### src/rtl/keccak_squeeze.sv
`timescale 1ns/1ps
// ============================================================================
// keccak_squeeze
// ----------------------------------------------------------------------------
// Purpose:
//    Reader end of the Keccak-f[1600] datapath. This block captures a permuted
//    1600-bit state and streams its rate lanes out as 64-bit words on a
//    valid/ready interface. When a block's rate lanes are used up and more
//    words are still owed, it requests another permutation.
//    Rate is 21 lanes for SHAKE128 (mode=0) and 17 lanes for SHAKE256 (mode=1).
//
// Ports:
//    clk        in   1      rising-edge clock
//    rst        in   1      asynchronous, active-low reset
//    start      in   1      pulse: begin squeeze, samples mode and len_words
//    mode       in   1      0 = SHAKE128, 1 = SHAKE256
//    len_words  in   LEN_W  number of 64-bit words to emit
//    perm_req   out  1      pulse: run one permutation
//    perm_done  in   1      pulse: state_in holds a freshly permuted state
//    state_in   in   1600   permuted state, lane i at bits [64*i +: 64]
//    out_data   out  LANE_W squeezed lane
//    out_valid  out  1      out_data valid
//    out_ready  in   1      consumer accepts the word
//    out_last   out  1      marks the final word of the request
//    busy       out  1      high outside IDLE
//    done       out  1      pulse after the last word is accepted
//
// Configuration macro:
//    KECCAK_SQZ_PREFETCH_EN - adds a pending state buffer so the next
//    permutation runs while the current block is emitted, removing the
//    bubble at block boundaries.
// ============================================================================
module keccak_squeeze #(
   parameter int LANE_W = 64,
   parameter int LEN_W  = 16
) (
   input  logic              clk,
   input  logic              rst,
   input  logic              start,
   input  logic              mode,
   input  logic [LEN_W-1:0]  len_words,
   output logic              perm_req,
   input  logic              perm_done,
   input  logic [1599:0]     state_in,
   output logic [LANE_W-1:0] out_data,
   output logic              out_valid,
   input  logic              out_ready,
   output logic              out_last,
   output logic              busy,
   output logic              done
);

   typedef enum logic [1:0] {IDLE, WAIT_PERM, EMIT, FIN} state_t;

   localparam logic [4:0] RATE_128 = 5'd21;
   localparam logic [4:0] RATE_256 = 5'd17;

   state_t              state, state_n;
   logic [4:0]          rate, rate_n;
   logic [4:0]          idx, idx_n, idx_inc;
   logic [LEN_W-1:0]    rem, rem_n, rem_dec;
   logic                perm_req_n;
   logic [LANE_W-1:0]   data_n;
   logic                last_n;
   logic                load_buf;
   logic [1599:0]       state_buf;

`ifdef KECCAK_SQZ_PREFETCH_EN
   logic [1599:0]       pend_buf;
   logic                pend_valid, pend_valid_n;
   logic                pend_load;
   logic                buf_from_pend;
   logic                outstanding, outstanding_n;
`endif

   function automatic logic [LANE_W-1:0] lane_sel(input logic [1599:0] s, input logic [4:0] i);
      return s[int'(i)*LANE_W +: LANE_W];
   endfunction

   assign out_valid = (state == EMIT);
   assign busy      = (state != IDLE);
   assign done      = (state == FIN);

   // State register.
   always_ff @(posedge clk or negedge rst) begin
      if (!rst) state <= IDLE;
      else      state <= state_n;
   end

   // Next-state logic plus the next values of every registered output and
   // counter. out_data/out_last are precomputed here so they sit in flops and
   // hold steady while the consumer stalls.
   always_comb begin
      state_n    = state;
      rate_n     = rate;
      rem_n      = rem;
      idx_n      = idx;
      perm_req_n = 1'b0;
      data_n     = out_data;
      last_n     = out_last;
      load_buf   = 1'b0;
      idx_inc    = idx + 5'd1;
      rem_dec    = rem - LEN_W'(1);
`ifdef KECCAK_SQZ_PREFETCH_EN
      pend_valid_n  = pend_valid;
      pend_load     = 1'b0;
      buf_from_pend = 1'b0;
      outstanding_n = outstanding;
`endif
      case (state)
         IDLE: begin
            if (start) begin
               rate_n = mode ? RATE_256 : RATE_128;
               rem_n  = len_words;
               if (len_words == '0) begin
                  state_n = FIN;
               end else begin
                  state_n    = WAIT_PERM;
                  perm_req_n = 1'b1;
               end
            end
         end
         WAIT_PERM: begin
            if (perm_done) begin
               load_buf = 1'b1;
               idx_n    = 5'd0;
               data_n   = lane_sel(state_in, 5'd0);
               last_n   = (rem == LEN_W'(1));
               state_n  = EMIT;
`ifdef KECCAK_SQZ_PREFETCH_EN
               outstanding_n = 1'b0;
               if (rem > LEN_W'(rate)) perm_req_n = 1'b1;
`endif
            end
         end
         EMIT: begin
`ifdef KECCAK_SQZ_PREFETCH_EN
            // A prefetched state landing mid-block is parked in pend_buf.
            if (perm_done && outstanding) begin
               pend_load     = 1'b1;
               pend_valid_n  = 1'b1;
               outstanding_n = 1'b0;
            end
`endif
            if (out_ready) begin
               rem_n = rem_dec;
               idx_n = idx_inc;
               if (rem_dec == '0) begin
                  state_n = FIN;
                  data_n  = '0;
                  last_n  = 1'b0;
               end else if (idx_inc == rate) begin
`ifdef KECCAK_SQZ_PREFETCH_EN
                  // Block boundary: switch straight to the prefetched state if
                  // it is here (parked or arriving this cycle), else wait.
                  if (pend_valid || (perm_done && outstanding)) begin
                     load_buf      = 1'b1;
                     buf_from_pend = pend_valid;
                     pend_load     = 1'b0;
                     pend_valid_n  = 1'b0;
                     idx_n         = 5'd0;
                     data_n        = pend_valid ? lane_sel(pend_buf, 5'd0)
                                                : lane_sel(state_in, 5'd0);
                     last_n        = (rem_dec == LEN_W'(1));
                     if (rem_dec > LEN_W'(rate)) perm_req_n = 1'b1;
                  end else begin
                     state_n = WAIT_PERM;
                     data_n  = '0;
                     last_n  = 1'b0;
                  end
`else
                  perm_req_n = 1'b1;
                  state_n    = WAIT_PERM;
                  data_n     = '0;
                  last_n     = 1'b0;
`endif
               end else begin
                  data_n = lane_sel(state_buf, idx_inc);
                  last_n = (rem_dec == LEN_W'(1));
               end
            end
         end
         FIN: begin
            state_n = IDLE;
         end
         default: begin
            state_n = IDLE;
         end
      endcase
`ifdef KECCAK_SQZ_PREFETCH_EN
      if (perm_req_n) outstanding_n = 1'b1;
`endif
   end

   // Datapath registers: counters, registered outputs and the capture buffer.
   always_ff @(posedge clk or negedge rst) begin
      if (!rst) begin
         rate      <= 5'd0;
         rem       <= '0;
         idx       <= 5'd0;
         perm_req  <= 1'b0;
         out_data  <= '0;
         out_last  <= 1'b0;
         state_buf <= '0;
      end else begin
         rate     <= rate_n;
         rem      <= rem_n;
         idx      <= idx_n;
         perm_req <= perm_req_n;
         out_data <= data_n;
         out_last <= last_n;
`ifdef KECCAK_SQZ_PREFETCH_EN
         if (load_buf) state_buf <= buf_from_pend ? pend_buf : state_in;
`else
         if (load_buf) state_buf <= state_in;
`endif
      end
   end

`ifdef KECCAK_SQZ_PREFETCH_EN
   // Pending buffer and request tracking for the prefetch path.
   always_ff @(posedge clk or negedge rst) begin
      if (!rst) begin
         pend_buf    <= '0;
         pend_valid  <= 1'b0;
         outstanding <= 1'b0;
      end else begin
         if (pend_load) pend_buf <= state_in;
         pend_valid  <= pend_valid_n;
         outstanding <= outstanding_n;
      end
   end
`endif

endmodule
### config.mk
export PLATFORM = ihp-sg13g2
export DESIGN_NAME = keccak_squeeze
export DESIGN_NICKNAME = d
export VERILOG_FILES = /design/src/rtl/keccak_squeeze.sv
export SDC_FILE = /design/constraint.sdc
export NUM_CORES = 2
export LEC_CHECK = 0
export BUFFER_PORTS_ARGS = -buffer_cell sg13g2_buf_2
export CAP_MARGIN = 20
export CELL_PAD_IN_SITES_DETAIL_PLACEMENT = 1
export CELL_PAD_IN_SITES_GLOBAL_PLACEMENT = 1
export CORE_MARGIN = 20
export CORE_UTILIZATION = 42
export DETAILED_ROUTE_END_ITERATION = 8
export GPL_TIMING_DRIVEN = 0
export HOLD_SLACK_MARGIN = 0.02
export PLACE_DENSITY_LB_ADDON = 0.08
export SLEW_MARGIN = 20
export SYNTH_ARGS = -nofsm -noshare
export SYNTH_HDL_FRONTEND = slang
export SYNTH_SLANG_ARGS = --single-unit
### constraint.sdc
create_clock -name clk -period 1.8 [get_ports clk]
set_input_delay 0.09 -clock clk [delete_from_list [all_inputs] [get_ports clk]]
set_output_delay 0.09 -clock clk [all_outputs]
set_load 0.01 [all_outputs]
### ihp-sg13g2_excerpts/config.mk
# Some lines of ihp-sg13g2/config.mk
# The design's config.mk overrides what is set with ?=.
export DONT_USE_CELLS += \
sg13g2_lgcp_1 \
sg13g2_sighold \
sg13g2_slgcp_1 \
sg13g2_dfrbp_2
export MIN_ROUTING_LAYER    ?= Metal2
export MAX_ROUTING_LAYER    ?= Metal5
### ihp-sg13g2_excerpts/tech.lef
# Some lines of ihp-sg13g2/lef/sg13g2_tech.lef
LAYER Metal2
  TYPE ROUTING ;
  DIRECTION VERTICAL ;
  PITCH 0.48 ;
  WIDTH 0.20 ;
END Metal2
LAYER Metal3
  TYPE ROUTING ;
  DIRECTION HORIZONTAL ;
  PITCH 0.42 ;
  WIDTH 0.20 ;
END Metal3
LAYER Metal4
  TYPE ROUTING ;
  DIRECTION VERTICAL ;
  PITCH 0.48 ;
  WIDTH 0.20 ;
END Metal4
LAYER Metal5
  TYPE ROUTING ;
  DIRECTION HORIZONTAL ;
  PITCH 0.42 ;
  WIDTH 0.20 ;
END Metal5
# Some lines of ihp-sg13g2/lef/sg13g2_stdcell.lef
SITE CoreSite
  CLASS CORE ;
  SIZE 0.48 BY 3.78 ;
END CoreSite
### ihp-sg13g2_excerpts/setRC.tcl
# Some lines of ihp-sg13g2/setRC.tcl
# Resistance in kohm and capacitance in pF, per um of wire. Final timing uses extracted values instead.
set_layer_rc -layer Metal2 -resistance 2.53519E-03 -capacitance 1.69121E-04
set_layer_rc -layer Metal3 -resistance 1.54329E-03 -capacitance 1.82832E-04
set_layer_rc -layer Metal4 -resistance 6.31424E-04 -capacitance 1.66454E-04
set_layer_rc -layer Metal5 -resistance 6.84051E-04 -capacitance 8.57431E-05
set_wire_rc -signal -resistance 2.07259E-03 -capacitance 1.73072E-04
set_wire_rc -clock -resistance 2.48603E-03 -capacitance 1.44812E-04
### ihp-sg13g2_excerpts/cells.lib
/* Excerpt of the cell library that the flow read, with its values unchanged. It holds, for a
   selection of cell families, the type with the most total area after synthesis. Some cells of the
   worst setup path after synthesis are included. Some of that path's arcs have their delay table,
   in full. Further tables are examples, with their first few index points only. Other cells,
   attributes and tables are omitted. */
/* ihp-sg13g2/lib/sg13g2_stdcell_typ_1p20V_25C.lib */
library (sg13g2_stdcell_typ_1p20V_25C) {
  delay_model : table_lookup;
  capacitive_load_unit (1,pf);
  leakage_power_unit : "1pW";
  time_unit : "1ns";
  voltage_unit : "1V";
  input_threshold_pct_fall : 50;
  input_threshold_pct_rise : 50;
  nom_temperature : 25;
  nom_voltage : 1.2;
  output_threshold_pct_fall : 50;
  output_threshold_pct_rise : 50;
  slew_lower_threshold_pct_fall : 20;
  slew_lower_threshold_pct_rise : 20;
  slew_upper_threshold_pct_fall : 80;
  slew_upper_threshold_pct_rise : 80;
  operating_conditions (sg13g2_stdcell_typ_1p20V_25C) {
    process : 1;
    temperature : 25;
    voltage : 1.2;
  }
  lu_table_template (TIMING_DELAY_7x7ds1) {
    variable_1 : input_net_transition;
    variable_2 : total_output_net_capacitance;
  }
  power_lut_template (passive_POWER_7x1ds1) {
    variable_1 : input_transition_time;
  }
  cell (sg13g2_buf_4) {
    area : 14.5152;
    cell_leakage_power : 337.354;
    pin (X) {
      direction : "output";
      function : "A";
    }
    pin (A) {
      direction : "input";
      capacitance : 0.00370215;
    }
  }
  cell (sg13g2_dfrbpq_1) {
    area : 48.9888;
    cell_leakage_power : 510.516;
    pin (Q) {
      direction : "output";
      function : "IQ";
      timing () {
        related_pin : "CLK";
        timing_sense : non_unate;
        timing_type : rising_edge;
        cell_rise (TIMING_DELAY_7x7ds1) {
          index_1 ("0.0186, 0.0966, 0.174, 0.3294, 0.6408, 1.263, 2.5074");
          index_2 ("0.001, 0.0234, 0.039, 0.0648, 0.108, 0.18, 0.3");
          values ( \
            "0.156312, 0.221556, 0.264872, 0.336742, 0.456284, 0.655461, 0.98727", \
            "0.193883, 0.259702, 0.303134, 0.374646, 0.494267, 0.693571, 1.02603", \
            "0.219552, 0.28525, 0.328671, 0.400172, 0.519756, 0.718981, 1.05283", \
            "0.258003, 0.323679, 0.367198, 0.438686, 0.558207, 0.75734, 1.0894", \
            "0.313349, 0.378983, 0.422406, 0.494019, 0.613563, 0.812697, 1.14462", \
            "0.389671, 0.455303, 0.498808, 0.570266, 0.689911, 0.889149, 1.22102", \
            "0.492522, 0.55849, 0.601935, 0.673454, 0.793027, 0.992345, 1.32417" \
          );
        }
      }
    }
    pin (CLK) {
      direction : "input";
      capacitance : 0.00276968;
      internal_power () {
        rise_power (passive_POWER_7x1ds1) {
          index_1 ("0.0186, 0.0966, 0.174");
          values ( \
            "0.0110468, 0.0106605, 0.0106869" \
          );
        }
      }
    }
    pin (D) {
      direction : "input";
      capacitance : 0.00141962;
    }
    pin (RESET_B) {
      direction : "input";
      capacitance : 0.00508666;
    }
    ff (IQ,IQN) {
      clear : "RESET_B'";
      clocked_on : "CLK";
      next_state : "D";
    }
  }
  cell (sg13g2_mux2_1) {
    area : 18.144;
    cell_leakage_power : 246.339;
    pin (X) {
      direction : "output";
      function : "(!S*A0)+(S*A1)";
      timing () {
        related_pin : "A1";
        timing_sense : positive_unate;
        timing_type : combinational;
        cell_fall (TIMING_DELAY_7x7ds1) {
          index_1 ("0.0186, 0.0966, 0.174, 0.3294, 0.6408, 1.263, 2.5074");
          index_2 ("0.001, 0.0234, 0.039, 0.0648, 0.108, 0.18, 0.3");
          values ( \
            "0.0969935, 0.171768, 0.209285, 0.267736, 0.364094, 0.52397, 0.790293", \
            "0.128675, 0.204437, 0.242149, 0.300674, 0.397011, 0.557194, 0.823168", \
            "0.152699, 0.230586, 0.268573, 0.327502, 0.423945, 0.58401, 0.850178", \
            "0.188545, 0.271794, 0.310339, 0.370033, 0.467021, 0.627078, 0.893433", \
            "0.239042, 0.332715, 0.372456, 0.432614, 0.529993, 0.690466, 0.957403", \
            "0.306832, 0.41617, 0.459313, 0.521213, 0.618894, 0.779639, 1.04617", \
            "0.400154, 0.532625, 0.581955, 0.649399, 0.748703, 0.910653, 1.17651" \
          );
        }
      }
    }
    pin (A0) {
      direction : "input";
      capacitance : 0.00278055;
    }
    pin (A1) {
      direction : "input";
      capacitance : 0.00288461;
    }
    pin (S) {
      direction : "input";
      capacitance : 0.00505031;
    }
  }
}
# Use of the excerpt's cells after synthesis
# cell count area_um2
set synth_cells_by_type {}
lappend synth_cells_by_type {dfrbpq_1 1691 82840.1}
lappend synth_cells_by_type {mux2_1 1793 32532.2}
lappend synth_cells_by_type {buf_4 210 3048.2}
lappend synth_cells_by_type {{types not in the excerpt (31)} 1444 23621.1}
lappend synth_cells_by_type {total 5138 142041.6}

# Cell delays on the worst setup path before layout
# No wires, ideal clock.
dict set report synth_launch {
  path_type {register to register}
  launch_clk_at_ns 0.0000
}
# cell pins edges in_slew_ns load_cap_pF arc_delay_ns
set synth_arcs {}
lappend synth_arcs {dfrbpq_1 {CLK -> Q} {rise -> rise} 0.0000 0.0039 0.1557}
lappend synth_arcs {buf_4 {A -> X} {rise -> rise} 0.0281 0.0178 0.0897}
lappend synth_arcs {buf_4 {A -> X} {rise -> rise} 0.0354 0.0332 0.1062}
lappend synth_arcs {buf_4 {A -> X} {rise -> rise} 0.0502 0.0198 0.1032}
lappend synth_arcs {buf_2 {A -> X} {rise -> rise} 0.0382 0.0983 0.2079}
lappend synth_arcs {mux4_1 {S0 -> X} {rise -> fall} 0.2082 0.0028 0.2745}
lappend synth_arcs {mux2_1 {A1 -> X} {fall -> fall} 0.0407 0.0029 0.1125}
lappend synth_arcs {a221oi_1 {B1 -> Y} {fall -> rise} 0.0355 0.0032 0.1208}
lappend synth_arcs {a22oi_1 {B1 -> Y} {rise -> fall} 0.1110 0.0014 0.0700}
dict set report synth_path_end {
  arrival_time_ns 1.2405
  t_required_ns 1.6728
  path_slack_ns 0.4323
}

==> impl_metrics.json <==
{
  "status": "finished, violations left",
  "violations": "fanout limit, setup timing",
  "fin_crit_ns": 1.99,
  "required_ns": 2.06,
  "syn_area_per_cell_sq_um": 27.6,
  "synth_commonest_cells": "mux2_1, dfrbpq_1, mux4_1",
  "p_leak_nw": 9240,
  "rows": 153,
  "p_sw_mw": 47.8,
  "max_slew.worst_pin.slew_ns": 0.622,
  "path_max_fanout": 8,
  "setup_viol": 32,
  "timing.slew.headroom": 0.752,
  "maxCapViolCount": 0,
  "htreeDepth": 5,
  "final_core_util": 0.628,
  "fmax_ghz": 0.504,
  "synth_area_leaders": "dfrbpq_1, mux2_1, mux4_1, buf_4, a22oi_1",
  "post-route-period-util": 1.10,
  "clk_pin_slew_ns": 0.03,
  "drv_fanout": 1,
  "hold_path_class": "primary input to flop",
  "start_util": 0.423,
  "first_global_vias": 69800,
  "grt_overflow": 0,
  "die-area_sq_um": 386000,
  "synthToLayoutAreaGrowth_pct": 48.7,
  "drc": 0,
  "drt_iter0_markers": 6602,
  "ys.flop_type": "dfrbpq_1",
  "holdWs_ns": 0.182,
  "dp.cells": 7472,
  "powerDensity_nw_per_um2": 851,
  "finClkSkew_ns": 0.0147,
  "synth_largest_area_cell": "dfrbpq_1",
  "cp-start-kind": "primary input",
  "drt_pass1_iterations": 5,
  "core_area_sq_um": 336000,
  "antenna_left": 0,
  "endpoint_kind": "asynchronous set/reset pin",
  "slew_viol_final": 0,
  "antenna_found_initial": 92,
  "finalHoldViolations": 0,
  "io_buffers": 1690,
  "cts_tree": "built",
  "vdd_ir_drop_max_mv": 16.5,
  "grt_max_degree": 17,
  "routabilityCongestion": 0.627,
  "fillerInstances": 17900,
  "fp.dieW_microns": 622,
  "internal-power_mw": 132,
  "syn_inst": 5138,
  "metal3WireLength_mm": 281,
  "ys_warn_count": 1,
  "clk_latency_ns": 0.47,
  "clockBufferDepth": 4,
  "wl_metal4_mm": 39.4,
  "p_clk_frac": 0.193,
  "seq_area_frac_synth": 0.583,
  "synth_most_common_cell": "mux2_1",
  "worstPathArrival_ns": 2.25,
  "fp.dieH_microns": 622,
  "viasPerCell": 7.26,
  "pin_count": 1691,
  "vias": 70500,
  "p_seq_frac": 0.469,
  "wire_per_inst_microns": 65.2,
  "cts_root_buf": "buf_16",
  "path_class": "primary input to asynchronous set/reset pin",
  "finalNetCount": 11300,
  "dp_hpwl_mm": 474,
  "ys_seq_elements": 1691,
  "synth.distinct_cells": 34,
  "grt_pass1_wl_mm": 787,
  "wirelength_metal2_mm": 310,
  "grt_util_all_layers": 0.196,
  "fin_ws_ns": -0.186,
  "cts-buffers-inserted": 261,
  "syn_nets": 6760,
  "netlist_area_sq_um": 142000,
  "instances_no_fill": 9711,
  "setup_tns_ns": -3.54,
  "tap_cells": 0,
  "drive_gt1_frac": 0.284,
  "comb_power_share": 0.338,
  "netlist.area_leader.share": 0.583,
  "wl_mm": 633,
  "clkSinkCount": 1691,
  "sw_frac_of_total": 0.266,
  "rsz0062_at_grt": "yes"
}
## worst paths after layout
path                               start              end  slack, ns  depth (start not counted)
setup / recovery                     rst  state_buf[1228]      -0.19                          7
hold / removal             state_in[428]   state_buf[428]       0.18                          3
setup reg to reg                  idx[1]     out_data[49]      -0.11                          8
hold reg to reg                 out_last         out_last       0.30                          2
max in group clk                  idx[1]     out_data[49]      -0.11                          8
min in group asynchronous            rst    state_buf[72]       0.76                          4
## stage by stage
stage          setup slack (ns)  power [mW]  cell area (sq um)
2_1_floorplan             0.432         113             142000
3_3_place_gp             -20.99         135             157000
3_5_place_dp              -1.39         135             162000
4_1_cts                  -0.129         175             205000
5_1_grt                  -0.169         184             211000
6_report                 -0.186         180             211000
## layout by cell type (no fill, tap or decap), types with 2 or more instances in the layout
| master | n |
|---|---|
| a21o_1 | 21 |
| a21o_2 | 4 |
| a21oi_1 | 153 |
| a221oi_1 | 64 |
| a22oi_1 | 158 |
| and2_1 | 4 |
| antennanp | 29 |
| buf_1 | 442 |
| buf_16 | 344 |
| buf_2 | 1874 |
| buf_4 | 307 |
| buf_8 | 148 |
| dfrbpq_1 | 1689 |
| dfrbpq_2 | 2 |
| dlygate4sd3_1 | 1852 |
| inv_1 | 83 |
| mux2_1 | 1743 |
| mux2_2 | 50 |
| mux4_1 | 351 |
| nand2_1 | 30 |
| nand2b_1 | 18 |
| nand3_1 | 7 |
| nand3b_1 | 5 |
| nand4_1 | 2 |
| nor2_1 | 142 |
| nor2_2 | 9 |
| nor2b_1 | 28 |
| nor3_1 | 75 |
| nor4_1 | 5 |
| nor4_2 | 2 |
| o21ai_1 | 52 |
| or2_1 | 4 |
| or3_1 | 3 |
| xnor2_1 | 3 |
## critical path: stages
cell and delay (ns):
buf_2 0.10, buf_1 0.48, buf_1 0.38, buf_1 0.27, buf_1 0.29, buf_1 0.30
buf_1 0.32
## per-layer routing
layer	track usage	part of all wire	vias to the layer above
Metal4	0.0199	0.062	218
Metal2	0.451	0.49	36700
Metal1	-	-	30100
Metal5	0.00104	0.0039	-
Metal3	0.323	0.44	3505
## kinds of logic (layout without fill, tap and decap cells)
family | after synthesis | after routing | synth area share
compound gates | 453 | 453 | 0.0340
other cells | 0 | 29 | 0
buf+inv | 507 | 5051 | 0.0391
simple gates | 339 | 339 | 0.0201
flops | 1691 | 1691 | 0.583
xor+xnor | 4 | 4 | 0.000409
mux | 2144 | 2144 | 0.323
## cell type report
type	count	area (sq um)	area share
diodes	29	158	0.000747
repair buffers	4276	54800	0.259
flip-flops and latches	1691	82800	0.392
inverters	84	463	0.00219
plain buffers	417	6780	0.0321
multi-input cells	2940	53800	0.255
clock buffers	274	12400	0.0588
## power by group through the flow
stage / Combinational (mW) / Sequential [mW] / Clock [mW]
6_report: 60.7 / 84.3 / 34.8
4_1_cts: 57.5 / 83.1 / 34.0
3_5_place_dp: 51.2 / 83.4 / 0
3_3_place_gp: 48.2 / 87.2 / 0
2_1_floorplan: 32.4 / 80.7 / 0
5_1_grt: 63.4 / 85.1 / 35.7
## sequential cells by signal (all words and copies together), names as in the netlist
name and flops:
idx 5, out_data 64, out_last 1, perm_req 1, rate 2, rem 16
state 2, state_buf 1600
## repair_timing
action,in CTS,in global routing
gates resized for setup,719,213
endpoints found under the hold margin,1690,322
pin swaps,52,56
hold buffers,1559,293
setup buffers,50,49
gates cloned,0,0
endpoints found under the setup margin,1666,725
Note: power is estimated with default switching activity, not from simulation.
